==> src/rtl/ps2_scan_receiver_if.sv <==
// Purpose: bundles the raw PS/2 pins and the decoded scan-code outputs of ps2_scan_receiver.
// Latency: none, wiring only.
// Backpressure: none; the PS/2 bus cannot be stalled and the status outputs are single-cycle pulses.
//
// Signals:
//   PS2Clk, PS2Data   raw keyboard clock/data (asynchronous, idle high)
//   KeyboardCode      last good scan code, held between frames
//   CodeValid         one-cycle pulse, KeyboardCode updated in the same cycle
//   ParityError       one-cycle pulse on an odd-parity failure with a good stop bit
//   FrameError        one-cycle pulse on a bad stop bit or a stalled-frame abort
//   Busy              a frame is in progress
// Modports: master = keyboard side (drives the pins), slave = receiver side.
interface ps2_scan_receiver_if;
    logic       PS2Clk;
    logic       PS2Data;
    logic [7:0] KeyboardCode;
    logic       CodeValid;
    logic       ParityError;
    logic       FrameError;
    logic       Busy;

    modport master (
        output PS2Clk,
        output PS2Data,
        input  KeyboardCode,
        input  CodeValid,
        input  ParityError,
        input  FrameError,
        input  Busy
    );

    modport slave (
        input  PS2Clk,
        input  PS2Data,
        output KeyboardCode,
        output CodeValid,
        output ParityError,
        output FrameError,
        output Busy
    );
endinterface

==> src/rtl/ps2_scan_receiver.sv <==
// Purpose: deserialises the PS/2 keyboard bus into 8-bit scan codes, checking start, odd parity and stop bits.
// Latency: status pulse is registered FILTER_LEN+3 cycles after the stop-bit falling edge at the PS2Clk pin.
// Backpressure: none; every code is reported with a single-cycle CodeValid pulse and must be taken at once.
//
// Ports:
//   Clock  system clock, all state on its rising edge
//   Reset  asynchronous, active-high
//   bus    ps2_scan_receiver_if.slave: PS2Clk/PS2Data in; KeyboardCode, CodeValid,
//          ParityError, FrameError, Busy out
module ps2_scan_receiver #(
    parameter int FILTER_LEN     = 4,      // 2..15 consecutive samples to move the filtered clock
    parameter int TIMEOUT_CYCLES = 50000   // idle cycles mid-frame before the frame is aborted
) (
    input  logic                  Clock,
    input  logic                  Reset,
    ps2_scan_receiver_if.slave    bus
);

    localparam int             TMO_W    = (TIMEOUT_CYCLES > 1) ? $clog2(TIMEOUT_CYCLES) : 1;
    localparam logic [TMO_W-1:0] TMO_LAST = TMO_W'(TIMEOUT_CYCLES - 1);
    localparam logic [3:0]       FLT_LAST = 4'(FILTER_LEN - 1);

    typedef enum logic [1:0] {
        IDLE,
        DATA,
        PARITY,
        STOP
    } state_t;

    // Input synchronisers and clock deglitch filter
    logic             clk_sync1_q, clk_sync2_q;
    logic             dat_sync1_q, dat_sync2_q;
    logic             filt_q, filt_d;
    logic             filt_prev_q;
    logic [3:0]       filt_cnt_q, filt_cnt_d;

    // Frame state
    state_t           state_q, state_d;
    logic [2:0]       bit_cnt_q, bit_cnt_d;
    logic [7:0]       shift_q, shift_d;
    logic             par_q, par_d;
    logic [TMO_W-1:0] tmo_q, tmo_d;

    // Registered outputs
    logic [7:0]       code_q, code_d;
    logic             valid_q, valid_d;
    logic             perr_q, perr_d;
    logic             ferr_q, ferr_d;

    logic             fall;
    logic             data_bit;

    assign fall     = filt_prev_q & ~filt_q;
    assign data_bit = dat_sync2_q;

    // The filtered level only moves after FILTER_LEN consecutive disagreeing samples;
    // any sample that matches the current level restarts the count.
    always_comb begin
        filt_d     = filt_q;
        filt_cnt_d = filt_cnt_q;
        if (clk_sync2_q == filt_q) begin
            filt_cnt_d = 4'd0;
        end else if (filt_cnt_q == FLT_LAST) begin
            filt_d     = clk_sync2_q;
            filt_cnt_d = 4'd0;
        end else begin
            filt_cnt_d = filt_cnt_q + 4'd1;
        end
    end

    always_comb begin
        state_d   = state_q;
        bit_cnt_d = bit_cnt_q;
        shift_d   = shift_q;
        par_d     = par_q;
        code_d    = code_q;
        valid_d   = 1'b0;
        perr_d    = 1'b0;
        ferr_d    = 1'b0;

        if (state_q == IDLE || fall) begin
            tmo_d = '0;
        end else begin
            tmo_d = tmo_q + TMO_W'(1);
        end

        if (fall) begin
            case (state_q)
                IDLE: begin
                    // A high data bit here is line noise or a residual bit: ignore it.
                    if (!data_bit) begin
                        state_d   = DATA;
                        bit_cnt_d = 3'd0;
                    end
                end
                DATA: begin
                    shift_d   = {data_bit, shift_q[7:1]};
                    bit_cnt_d = bit_cnt_q + 3'd1;
                    if (bit_cnt_q == 3'd7) begin
                        state_d = PARITY;
                    end
                end
                PARITY: begin
                    par_d   = data_bit;
                    state_d = STOP;
                end
                STOP: begin
                    state_d = IDLE;
                    // Bad stop outranks bad parity; odd parity means XOR over data+parity is 1.
                    if (!data_bit) begin
                        ferr_d = 1'b1;
                    end else if (!(^{shift_q, par_q})) begin
                        perr_d = 1'b1;
                    end else begin
                        code_d  = shift_q;
                        valid_d = 1'b1;
                    end
                end
                default: state_d = IDLE;
            endcase
        end else if (state_q != IDLE && tmo_q == TMO_LAST) begin
            state_d = IDLE;
            ferr_d  = 1'b1;
            tmo_d   = '0;
        end
    end

    always_ff @(posedge Clock or posedge Reset) begin
        if (Reset) begin
            clk_sync1_q <= 1'b1;
            clk_sync2_q <= 1'b1;
            dat_sync1_q <= 1'b1;
            dat_sync2_q <= 1'b1;
            filt_q      <= 1'b1;
            filt_prev_q <= 1'b1;
            filt_cnt_q  <= 4'd0;
            state_q     <= IDLE;
            bit_cnt_q   <= 3'd0;
            shift_q     <= 8'h00;
            par_q       <= 1'b0;
            tmo_q       <= '0;
            code_q      <= 8'h00;
            valid_q     <= 1'b0;
            perr_q      <= 1'b0;
            ferr_q      <= 1'b0;
        end else begin
            clk_sync1_q <= bus.PS2Clk;
            clk_sync2_q <= clk_sync1_q;
            dat_sync1_q <= bus.PS2Data;
            dat_sync2_q <= dat_sync1_q;
            filt_q      <= filt_d;
            filt_prev_q <= filt_q;
            filt_cnt_q  <= filt_cnt_d;
            state_q     <= state_d;
            bit_cnt_q   <= bit_cnt_d;
            shift_q     <= shift_d;
            par_q       <= par_d;
            tmo_q       <= tmo_d;
            code_q      <= code_d;
            valid_q     <= valid_d;
            perr_q      <= perr_d;
            ferr_q      <= ferr_d;
        end
    end

    assign bus.KeyboardCode = code_q;
    assign bus.CodeValid    = valid_q;
    assign bus.ParityError  = perr_q;
    assign bus.FrameError   = ferr_q;
    assign bus.Busy         = (state_q != IDLE);

endmodule

==> src/flat_wrapper.sv <==
// flat-port wrapper written by rule: the top's interface ports become plain ports
module ps2_scan_receiver_flat 
#(
    parameter int FILTER_LEN     = 4,                                                             
    parameter int TIMEOUT_CYCLES = 50000                                                       
)
  (Clock, Reset, bus_PS2Clk, bus_PS2Data, bus_KeyboardCode, bus_CodeValid, bus_ParityError, bus_FrameError, bus_Busy);
  ps2_scan_receiver_if bus_i ();
  input  logic Clock;
  input  logic Reset;
  input wire logic [$bits(bus_i.PS2Clk)-1:0] bus_PS2Clk;
  input wire logic [$bits(bus_i.PS2Data)-1:0] bus_PS2Data;
  output wire logic [$bits(bus_i.KeyboardCode)-1:0] bus_KeyboardCode;
  output wire logic [$bits(bus_i.CodeValid)-1:0] bus_CodeValid;
  output wire logic [$bits(bus_i.ParityError)-1:0] bus_ParityError;
  output wire logic [$bits(bus_i.FrameError)-1:0] bus_FrameError;
  output wire logic [$bits(bus_i.Busy)-1:0] bus_Busy;
  assign bus_i.PS2Clk = bus_PS2Clk;
  assign bus_i.PS2Data = bus_PS2Data;
  assign bus_KeyboardCode = bus_i.KeyboardCode;
  assign bus_CodeValid = bus_i.CodeValid;
  assign bus_ParityError = bus_i.ParityError;
  assign bus_FrameError = bus_i.FrameError;
  assign bus_Busy = bus_i.Busy;
  ps2_scan_receiver #(.FILTER_LEN(FILTER_LEN), .TIMEOUT_CYCLES(TIMEOUT_CYCLES)) u_core (.Clock(Clock), .Reset(Reset), .bus(bus_i));
endmodule
==> config.mk <==
export PLATFORM = asap7
export DESIGN_NAME = ps2_scan_receiver_flat
export DESIGN_NICKNAME = d
export VERILOG_FILES = /design/src/rtl/ps2_scan_receiver_if.sv /design/src/rtl/ps2_scan_receiver.sv /design/src/flat_wrapper.sv
export SDC_FILE = /design/constraint.sdc
export NUM_CORES = 1
export LEC_CHECK = 0
export ABC_AREA = 1
export BUFFER_PORTS_ARGS = -buffer_cell BUFx4_ASAP7_75t_R
export CORE_MARGIN = 1
export CORE_UTILIZATION = 60
export CORNER = TC
export DETAILED_ROUTE_END_ITERATION = 16
export GPL_TIMING_DRIVEN = 1
export PLACE_DENSITY = 0.78
export SLEW_MARGIN = 20
export SYNTH_ARGS = -nofsm -noshare
export SYNTH_HDL_FRONTEND = slang
export SYNTH_SLANG_ARGS = --single-unit
==> constraint.sdc <==
# times in ps, capacitances in fF
create_clock -name Clock -period 410 [get_ports Clock]
set_input_delay 20.5 -clock Clock [delete_from_list [all_inputs] [get_ports Clock]]
set_output_delay 20.5 -clock Clock [all_outputs]
set_load 2 [all_outputs]
==> results.md, run 1 <==
* Yosys top cell by area: DFFASRHQNx1
* DP Worst Slack at between 100 and 150 ps
* CP max stage delay at 82 ps
* First-pass GRT wire length at ~970 µm
* Fin crit share at 0.739
* Diode count at 0
* Synth Flop Type: DFFASRHQNx1
* Average cell area after synthesis at 0.149 µm²
* Fraction of registers with async set/reset at 1.00
* Area Overhead vs Synth at 16.3%
* Gr ovfl total at 0
* DRC Markers at 0
* RSZ-0062 raised after global routing: false
* Worst Path Buf+Inv at 1
* Slew margin rel. at 0.489
* Crit path depth at 8
* DR iter-0 viols at 38
* Synthesized-area fraction occupied by adder cells at 0
* Count leader, synth: DFFASRHQNx1
* Logic gate share of total power at 0.489
* Pint at 0.231 mW
* Final Hold Fails at 0
* Pin count of the biggest net entering global routing at 36
* I/O Buffers at 15
* Worst vdd ir at approximately 2.4 mV
* Share of layout cells above drive strength 1 at 0.254
* Pwr/cell area at approximately 9700 nW/µm²
* Synth top cells by count: DFFASRHQNx1 (51), INVx1 (39), NOR2x1 (22)
* Vias/cell at 6.02
* Final min period at ~300 ps
* Placed Instances at approximately 390
* Largest family of logic cells by synthesized area: simple AND/OR/NAND/NOR gates
* H-Tree Depth at 2
* GR Util M4 at 0.0203
* TritonCTS Sinks at 51
* Fmax at approximately 3300 MHz
* PostCTS Resize Cnt at 0
* Wire per inst at between 1 and 1.5 µm
* Max Cap Violations at 0
* Delay-heaviest family, CP: XOR/XNOR gates
* GR Util M2 at 0.160
* CTS tree: done
* Die Ht at 10.1 µm
* Final nets at 346
* Simple-gate portion of the synthesized area at 0.269
* Tot GR Track Use at 0.0734
* WP data required at approximately 450 ps
* Xor/xnor share of the synthesized area at 0.0466
* Synth Instances at roughly 260
* WL final at 566 µm
* Sw Ratio at 0.478
* Worst-Skew Late Latency at 59 ps
* Pre-Repair DR Iteration Count at 3
* Clock transition at the registers of the reported paths at approximately 50 ps
* Fin cells at 401
* Die area at 102 µm²
* Tot Pwr at approximately 0.44 mW
* Filler Cells Inserted at 343
* Worst EP arrival at roughly 340 ps
* Floorplan row count at 29
* CTS buffer count at 5
* Starting Density at 0.626
* Post-DP HPWL at ~420 µm
* CTS max path bufs at 2
* CP Cell Sequence: XOR2x1, XOR2x2, XOR2x1, NAND2x1, AOI21x1, BUFx3, NAND2x2, NAND2x2
* Startpoint Class: flop
* Worst-case reg-to-reg path depth at 8
* Setup TNS at 0 ps
* Clk root buf: BUFx2
* Clock group share of total power at 0.147
* Global route hottest layer: M2
* Setup Crit Path Kind: reg2reg
* Vias in the first global route at roughly 2.3k
* Total core area at between 60 and 70 µm²
* Worst slew pin tran at ~160 ps
* P_sw at 0.212 mW
* Vias at 2416
* Io pins at 16
* CP Capture Type: flop
* Seq cells post-synth at 51
* Worst-path fanout max at 9
* PnR worst setup slack at roughly 110 ps
* Outcome: finished clean
* Reg-to-reg critical path startpoint: u_core.shift_q[1]$_DFFE_PP0P_
* Compound-Gate Fraction of Synth Area at 0.129
* RD Place Congestion at between 0.5 and 0.6
* Sequential share of the synthesized area at 0.490
* Synth warn at 1
* Max-slew violations at 0
* Synthesized area at 39.5 µm²
* Clock Skew at 6.75 ps
* Hold crit path type: in2reg
* Launch point of the worst path: u_core.shift_q[1]$_DFFE_PP0P_
* Largest cells by area after synthesis: DFFASRHQNx1 (49%), NAND2x2 (6.7%), NOR2x1 (4.9%)
* Die Wd at 10.1 µm
* M3 usage at 0.154
* Post-synth top area share at 0.490
* CP max stage cell: DFFASRHQNx1
* Number of distinct library cells after synthesis at 29
* Final setup vio count at 0
* WHS Path Cells at 4
* Reg power frac at 0.364
* Hold Startpoint: bus_PS2Data
* Leak at a little over 30 nW
* Antenna-violating nets left at 0
sequential cells by signal, summed over array words and instances, names as in the netlist, 2 cells and up:
| signal | flops |
|---|---|
| u_core.bit_cnt_q | 3 |
| u_core.bus.KeyboardCode | 8 |
| u_core.filt_cnt_q | 4 |
| u_core.shift_q | 8 |
| u_core.state_q | 2 |
| u_core.tmo_q | 16 |
logic make-up after synthesis:
| group | count (synthesis) |
|---|---|
| AND/OR/NAND/NOR | 102 |
| flip-flops | 51 |
| buffers and inverters | 51 |
| AO/OA/AOI/OAI | 48 |
| other | 1 |
| XOR/XNOR | 11 |
layout make-up:
type                       instances  area (µm²)  share of cell area
timing repair buffer              24        2.22              0.0483
multi-input combinational        161        17.6               0.383
tap                               58        1.69              0.0369
clock buffer                       5       0.365             0.00795
clock inverter                     3       0.233             0.00509
inverter                          48        2.25              0.0490
sequential                        51        19.3               0.421
tie                               51        2.23              0.0486
cell usage in the layout (no fill, tap or decap), types with 3 or more instances in the layout:
cell and n:
AND2x2 10, NOR2x1 22, OAI21x1 15, INVx1 38
OR3x1 6, NAND2x1 15, XOR2x2 4, OA21x2 5
AND3x1 14, BUFx2 12, INVx2 10, AND4x1 3
TIEHIx1 51, AOI21x1 8, OR4x1 6, XOR2x1 5
NAND2x2 18, AO21x1 16, DFFASRHQNx1 51, BUFx4 15
final timing paths:
kind                                                               end  slack (ps)
max in group asynchronous              u_core.bit_cnt_q[2]$_DFFE_PP0P_         298
worst min-delay path                      u_core.dat_sync1_q$_DFF_PP1_          10
min in group asynchronous               u_core.filt_cnt_q[1]$_DFF_PP0_          12
worst min register to register            u_core.clk_sync2_q$_DFF_PP1_          41
worst max register to register  u_core.bus.KeyboardCode[4]$_DFFE_PP0P_         107
worst max-delay path            u_core.bus.KeyboardCode[4]$_DFFE_PP0P_         107
per-stage QoR:
| stage | util | cell area [µm²] | hold slack (ps) |
|---|---|---|---|
| finish | 0.728 | 45.9 | 10.4 |
| global route | 0.728 | 45.9 | 6.53 |
| CTS | 0.728 | 45.9 | 9.58 |
| detailed placement | 0.710 | 44.8 | 33.1 |
| global placement | 0.710 | 44.8 | 33.0 |
| floorplan | - | 41.6 | 10.1 |
power by group through the flow:
stage | sequential (mW) | combinational (mW) | clock (mW)
6_report | 0.161 | 0.217 | 0.0651
5_1_grt | 0.163 | 0.227 | 0.0691
4_1_cts | 0.162 | 0.217 | 0.0653
3_5_place_dp | 0.166 | 0.215 | 0
3_3_place_gp | 0.165 | 0.213 | 0
2_1_floorplan | 0.160 | 0.195 | 0
what timing repair did:
item                      CTS  global route
hold buffers                7             0
hold endpoints to repair    7             0
setup buffers               0             0
worst reg2reg max path, stage delays in order (launching register included):
cell and delay, ps:
DFFASRHQNx1 82, XOR2x1 34, XOR2x2 42, XOR2x1 30
NAND2x1 14, AOI21x1 13, BUFx3 41, NAND2x2 18
NAND2x2 12
layer usage:
| metal | part of all wire | routed length (µm) |
|---|---|---|
| M7 | 0 | 0 |
| M6 | 0 | 0 |
| M5 | 0.030 | 17 |
| M4 | 0.060 | 34 |
| M3 | 0.53 | 299 |
| M2 | 0.38 | 215 |
(Power assumes the default switching activity.)
==> run 2, diff against run 1 <==
- clock period: 410 -> 320 ps (I/O delays scaled with it)
==> run 2 against run 1 <==
  * Final cell count did not move
  * Design area rose by 0.54%
  * First-iteration DRC count fell by 53%
  * Clock skew fell by 0.74 ps
  * Critical path type unchanged
  * Largest cell class unchanged
  * Largest power group unchanged
==> results.md, run 2 (same netlist as run 1, synthesis figures left out) <==
* CTS tree: done
* Crit Reg-Reg Endpoint: u_core.bus.KeyboardCode[1]$_DFFE_PP0P_
* CP max stage cell: DFFASRHQNx1
* Final min period at 295 ps (-8.22 ps)
* Worst-case reg-to-reg path depth at 8 (unchanged)
* Hold crit path type: in2reg
* Leak at 31.4 nW (+1.6%)
* Post-DP Area at 44.8 µm² (+0.13%)
* Diode count at 0 (unchanged)
* RSZ-0062 raised after global routing: false
* Post-Route Utilization at 0.732 (+0.00393)
* Setup Crit Path Kind: reg2reg
* DRT M2 WL at 218 µm (+1.4%)
* Io pins at 16 (unchanged)
* Wire per inst at 1.40 µm (-0.88%)
* Share of layout cells above drive strength 1 at 0.254 (unchanged)
* Final setup vio count at 0 (unchanged)
* Most frequent cells in the layout: DFFASRHQNx1 (51), TIEHIx1 (51), INVx1 (38)
* CTS buffer count at 5 (unchanged)
* WP data required at 361 ps (-91 ps)
* Clk root buf: BUFx2
* Floorplan row count at 29 (unchanged)
* Startpoint Class: flop
* Reg-to-reg critical path startpoint: u_core.shift_q[1]$_DFFE_PP0P_
* DRC Markers at 0 (unchanged)
* Worst-Skew Late Latency at 56 ps (-3 ps)
* Final nets at 346 (unchanged)
* Worst EP arrival at 335 ps (-9 ps)
* Vias in the first global route at 2265 (-0.44%)
* Final Hold Fails at 0 (unchanged)
* Hold Startpoint: bus_PS2Clk
* Clock transition at the registers of the reported paths at 43 ps (-7 ps)
* CP Capture Type: flop
* Tot GR Track Use at 0.0738 (+0.000401)
* Vias/cell at 5.87 (-2.6%)
* Area Overhead vs Synth at 16.9%
* Gr ovfl total at 0 (unchanged)
* Die Ht at 10.1 µm (unchanged)
* Setup TNS at 0 ps (unchanged)
* Slew margin rel. at 0.517 (+0.0287)
* Post-DP HPWL at 419 µm (+0.41%)
* Max Cap Violations at 0 (unchanged)
* CTS max path bufs at 2 (unchanged)
* Worst vdd ir at 3.19 mV (+32%)
* H-Tree Depth at 2 (unchanged)
* CP max stage delay at 82 ps (about the same)
* CP Cell Sequence: XOR2x1, XOR2x2, XOR2x1, NAND2x1, AOI21x1, BUFx6f, NAND2x2, NAND2x2
* Worst-path fanout max at 9 (unchanged)
* Vias at 2352 (-2.6%)
* # Post-CTS Setup Buffers at 0 (unchanged)
* Most flops, register: u_core.tmo_q
* M3 wire len at 293 µm (-2.0%)
* Largest register FFs at 16 (unchanged)
* Fmax at 3390 MHz (+2.8%)
* Outcome: finished clean
* TritonCTS Sinks at 51 (unchanged)
* DR iter-0 viols at 18 (-53%)
* Pre-Repair DR Iteration Count at 3 (unchanged)
* Antenna-violating nets left at 0 (unchanged)
* Die Wd at 10.1 µm (unchanged)
* Uppermost layer routed: M5
* Worst slew pin tran at 154 ps (-9.20 ps)
* Total core area at 63.0 µm² (unchanged)
* First-pass GRT wire length at 972 µm (+0.10%)
* Fin crit share at 0.922 (+0.182)
* I/O Buffers at 15 (unchanged)
* Max-slew violations at 0 (unchanged)
* Final Cell Area at 46.1 µm² (+0.54%)
* Pwr/cell area at 12600 nW/µm² (+30%)
* WL final at 561 µm (-0.88%)
* RD Place Congestion at 0.547 (+7.2%)
* Starting Density at 0.626 (unchanged)
* Reg2Reg Setup Slack at 25 ps (-82 ps)
* Clock Skew at 6.01 ps (-0.743 ps)
* M4 wire length at 37 µm (+8.8%)
* Min-Delay Endpoint: u_core.clk_sync1_q$_DFF_PP1_
* WHS Path Cells at 4 (unchanged)
* Pin count of the biggest net entering global routing at 35 (-2.8%)
* Die area at 102 µm² (unchanged)
## run 2: cell count changes in the layout (fill, tap and decap cells not counted)
cell,change
BUFx8,+2
INVx3,-2
BUFx2,+1
BUFx3,-1
BUFx6f,+1
INVx4,-1
## run 2: area by class of cell
class | instances | area (µm²)
clock buffer | 8 | 0.787
fill | 346 | 16.9
inverter | 48 | 2.25
multi-input combinational | 161 | 17.6
sequential | 51 | 19.3
tap | 58 | 1.69
tie | 51 | 2.23
timing repair buffer | 24 | 2.27
## run 2: routing by layer
layer / track usage / vias up
M2: 0.165 / 1308
M1: - / 931
M6: 0 / 0
M5: 0.0211 / 0
M4: 0.0207 / 16
M3: 0.153 / 97
M7: 0 / -
## run 2: what timing repair did
item	4_1_cts	5_1_grt
hold buffers	7	0
endpoints found under the hold margin	29	0
endpoints found under the setup margin	0	0
resized for setup	0	0
## run 2: worst max path at each step
stage	start	end	slack, ps
floorplan	u_core.shift_q[1]$_DFFE_PP0P_	u_core.bus.KeyboardCode[0]$_DFFE_PP0P_	48
global placement	u_core.shift_q[1]$_DFFE_PP0P_	u_core.bus.KeyboardCode[3]$_DFFE_PP0P_	37
detailed placement	u_core.shift_q[1]$_DFFE_PP0P_	u_core.bus.KeyboardCode[1]$_DFFE_PP0P_	33
CTS	u_core.shift_q[1]$_DFFE_PP0P_	u_core.bus.KeyboardCode[1]$_DFFE_PP0P_	27
global route	u_core.shift_q[1]$_DFFE_PP0P_	u_core.bus.KeyboardCode[1]$_DFFE_PP0P_	17
finish	u_core.shift_q[1]$_DFFE_PP0P_	u_core.bus.KeyboardCode[1]$_DFFE_PP0P_	25
## run 2: critical path: cells and delay by family, from the launching register on
family          cells  cell delay, ps
flops               1              82
simple gates        3              39
xor+xnor            3             108
buf+inv             1              29
compound gates      1              15
## run 2: where the power goes
part | total [mW] | internal (mW) | switching (mW)
Combinational | 0.278 | 0.105 | 0.173
Clock | 0.0956 | 0.0399 | 0.0557
Sequential | 0.207 | 0.171 | 0.0362
## run 2: per-stage QoR
| step | setup slack [ps] | power, mW | cells | hold slack, ps |
|---|---|---|---|---|
| final | 25.1 | 0.581 | 401 | 10.6 |
| after detailed placement | 32.6 | 0.488 | 386 | 28.6 |
| after global routing | 16.7 | 0.601 | 401 | 7.23 |
| after floorplan | 47.7 | 0.454 | 314 | 5.62 |
| after global placement | 37.2 | 0.484 | 386 | 28.5 |
| after CTS | 27.1 | 0.582 | 401 | 9.05 |
==> run 3, diff against run 2 <==
==> constraint.sdc (replaced) <==
# times in ps, capacitances in fF
create_clock -name Clock -period 320 [get_ports Clock]
set_input_delay 64 -clock Clock [delete_from_list [all_inputs] [get_ports Clock]]
set_output_delay 64 -clock Clock [all_outputs]
set_load 2 [all_outputs]
==> run 3 against run 2 <==
  * Combinational power about the same
  * Hold slack got worse by 3.9 ps
  * Setup slack worse by 4.7 ps
  * Design area is 0.85% lower
  * Clock power rose by 4.2%
  * Sequential power hardly changed
  * Critical path depth did not move
  * Via count is 1.4% higher
  * Routed wire length up 4.1%
  * Core utilization shrank 0.62 points
  * Global-route usage is 0.32 points higher
  * Count of clock-buffer cells in the layout fell by 1
==> results.md, run 3 (same netlist as run 1, synthesis figures left out) <==
* Vias at 2384 (+1.4%)
* Pin count of the biggest net entering global routing at 31 (-11%)
* M3 usage at 0.164 (+0.0106)
* Slew margin rel. at 0.557 (+0.0392)
* DRC Markers at 0 (unchanged)
* Post-DP HPWL at 442 µm (+5.5%)
* Starting Density at 0.626 (unchanged)
* Leak at 31.1 nW (-0.95%)
* Filler Cells Inserted at 339 (-2.0%)
* Final min period at 300 ps (+4.72 ps)
* Pwr/cell area at 12800 nW/µm² (+1.7%)
* Max Cap Violations at 0 (unchanged)
* Fmax at 3340 MHz (-1.6%)
* Diode count at 0 (unchanged)
* CP max stage cell: DFFASRHQNx1
* Placed Instances at 387 (+0.26%)
* Io pins at 16 (unchanged)
* PnR worst setup slack at 20.4 ps (-4.72 ps)
* Final Cell Area at 45.7 µm² (-0.85%)
* Floorplan row count at 29 (unchanged)
* CTS max path bufs at 2 (unchanged)
* GR Util M4 at 0.0223 (+0.00162)
* Share of layout cells above drive strength 1 at 0.240 (-0.0133)
* CP max stage delay at 84 ps (+2 ps)
* TritonCTS Sinks at 51 (unchanged)
* Wire per inst at 1.48 µm (+5.7%)
* CTS buffer count at 5 (unchanged)
* Worst slew pin tran at 142 ps (-12.5 ps)
* Hold Startpoint: bus_PS2Data
* Hold buffers post-CTS at 0 (-7)
* Setup Crit Path Kind: reg2reg
* RSZ-0062 raised after global routing: false
* Antenna-violating nets left at 0 (unchanged)
* CTS tree: done
* WL final at 584 µm (+4.1%)
* Clock Skew at 6.69 ps (+0.687 ps)
* RD Place Congestion at 0.526 (-3.9%)
* Outcome: finished clean
* Clock transition at the registers of the reported paths at 47 ps (+4 ps)
* Pre-Repair DR Iteration Count at 4 (+1)
* Setup TNS at 0 ps (unchanged)
* DP Worst Slack at 32.3 ps (-0.309 ps)
* Worst-path fanout max at 9 (unchanged)
* CP Capture Type: flop
* DR iter-0 viols at 25 (+7)
* Post-DP Area at 44.9 µm² (+0.20%)
* Most frequent cells in the layout: DFFASRHQNx1 (51), TIEHIx1 (51), INVx1 (38)
* Fin crit share at 0.936 (+0.0148)
* GR Util M2 at 0.170 (+0.00436)
* Fin cells at 395 (-1.5%)
* Hold crit path type: in2reg
* Tot GR Track Use at 0.0770 (+0.00321)
* Reg-to-reg critical path startpoint: u_core.shift_q[5]$_DFFE_PP0P_
* H-Tree Depth at 2 (unchanged)
* Area Overhead vs Synth at 15.9%
* Clk root buf: BUFx2
* Post-Route Utilization at 0.726 (-0.00625)
* CP Cell Sequence: XOR2x1, XOR2x2, XOR2x1, NAND2x1, AOI21x1, BUFx6f, NAND2x2, NAND2x2
* Max-slew violations at 0 (unchanged)
* Worst-Skew Late Latency at 58 ps (about the same)
* Final setup vio count at 0 (unchanged)
* Global route hottest layer: M2
* First-pass GRT wire length at 1.00 mm (+3.2%)
* WP data required at 359 ps (about the same)
* Largest register FFs at 16 (unchanged)
* Final nets at 340 (-1.7%)
* Launch point of the worst path: u_core.shift_q[5]$_DFFE_PP0P_
* Worst EP arrival at 339 ps (+4 ps)
* Total core area at 63.0 µm² (unchanged)
* Startpoint Class: flop
* PostCTS Resize Cnt at 0 (unchanged)
* Final Hold Fails at 0 (unchanged)
* Worst vdd ir at 5.01 mV (+57%)
* Vias/cell at 6.04 (+2.9%)
* Die Wd at 10.1 µm (unchanged)
* Die Ht at 10.1 µm (unchanged)
* Die area at 102 µm² (unchanged)
* Vias in the first global route at 2270 (+0.22%)
* Most flops, register: u_core.tmo_q
* # Post-CTS Setup Buffers at 0 (unchanged)
* I/O Buffers at 15 (unchanged)
* Gr ovfl total at 0 (unchanged)
[run 3: power by group]
part	switching [mW]	internal (mW)	leakage, nW	total (mW)
sequential	0.0356	0.171	7.62	0.207
clock	0.0587	0.0409	0.964	0.0996
combinational	0.175	0.104	22.6	0.279
[run 3: final cells by class]
type / instances / area [µm²] / area share
clock buffer: 7 / 0.744 / 0.0163
tap: 58 / 1.69 / 0.0370
clock inverter: 1 / 0.0729 / 0.00159
multi-input combinational: 161 / 17.6 / 0.384
inverter: 48 / 2.25 / 0.0491
timing repair buffer: 18 / 1.85 / 0.0405
tie: 51 / 2.23 / 0.0488
sequential: 51 / 19.3 / 0.423
[run 3: worst paths after layout]
kind / endpoint / slack (ps) / depth (start not counted)
max: u_core.bus.KeyboardCode[3]$_DFFE_PP0P_ / 20 / 8
min: u_core.dat_sync1_q$_DFF_PP1_ / 7 / 1
max reg2reg: u_core.bus.KeyboardCode[3]$_DFFE_PP0P_ / 20 / 8
min reg2reg: u_core.dat_sync2_q$_DFF_PP1_ / 45 / 1
max in group asynchronous: u_core.bit_cnt_q[1]$_DFFE_PP0P_ / 191 / 3
min in group asynchronous: u_core.filt_cnt_q[0]$_DFF_PP0_ / 34 / 2
[run 3: metrics by stage]
| step | hold slack [ps] | power [mW] |
|---|---|---|
| 4_1_cts | 4.89 | 0.586 |
| 3_3_place_gp | 46.7 | 0.485 |
| 2_1_floorplan | 46.6 | 0.454 |
| 6_report | 6.72 | 0.586 |
| 5_1_grt | 1.64 | 0.607 |
| 3_5_place_dp | 47.1 | 0.491 |
[run 3: metal layers]
layer,routed length (µm),vias to the layer above
M5,13,0
M4,47,14
M1,-,921
M2,213,1350
M7,0,-
M3,310,99
M6,0,0
[run 3: worst max-delay path, delay by kind of cell, from the launching register on]
family | cells | cell delay, ps
AOI/OAI and AO/OA | 1 | 16
xor gates and xnor gates | 3 | 106
DFF | 1 | 84
buffers and inverters | 1 | 30
and+or+nand+nor | 3 | 39
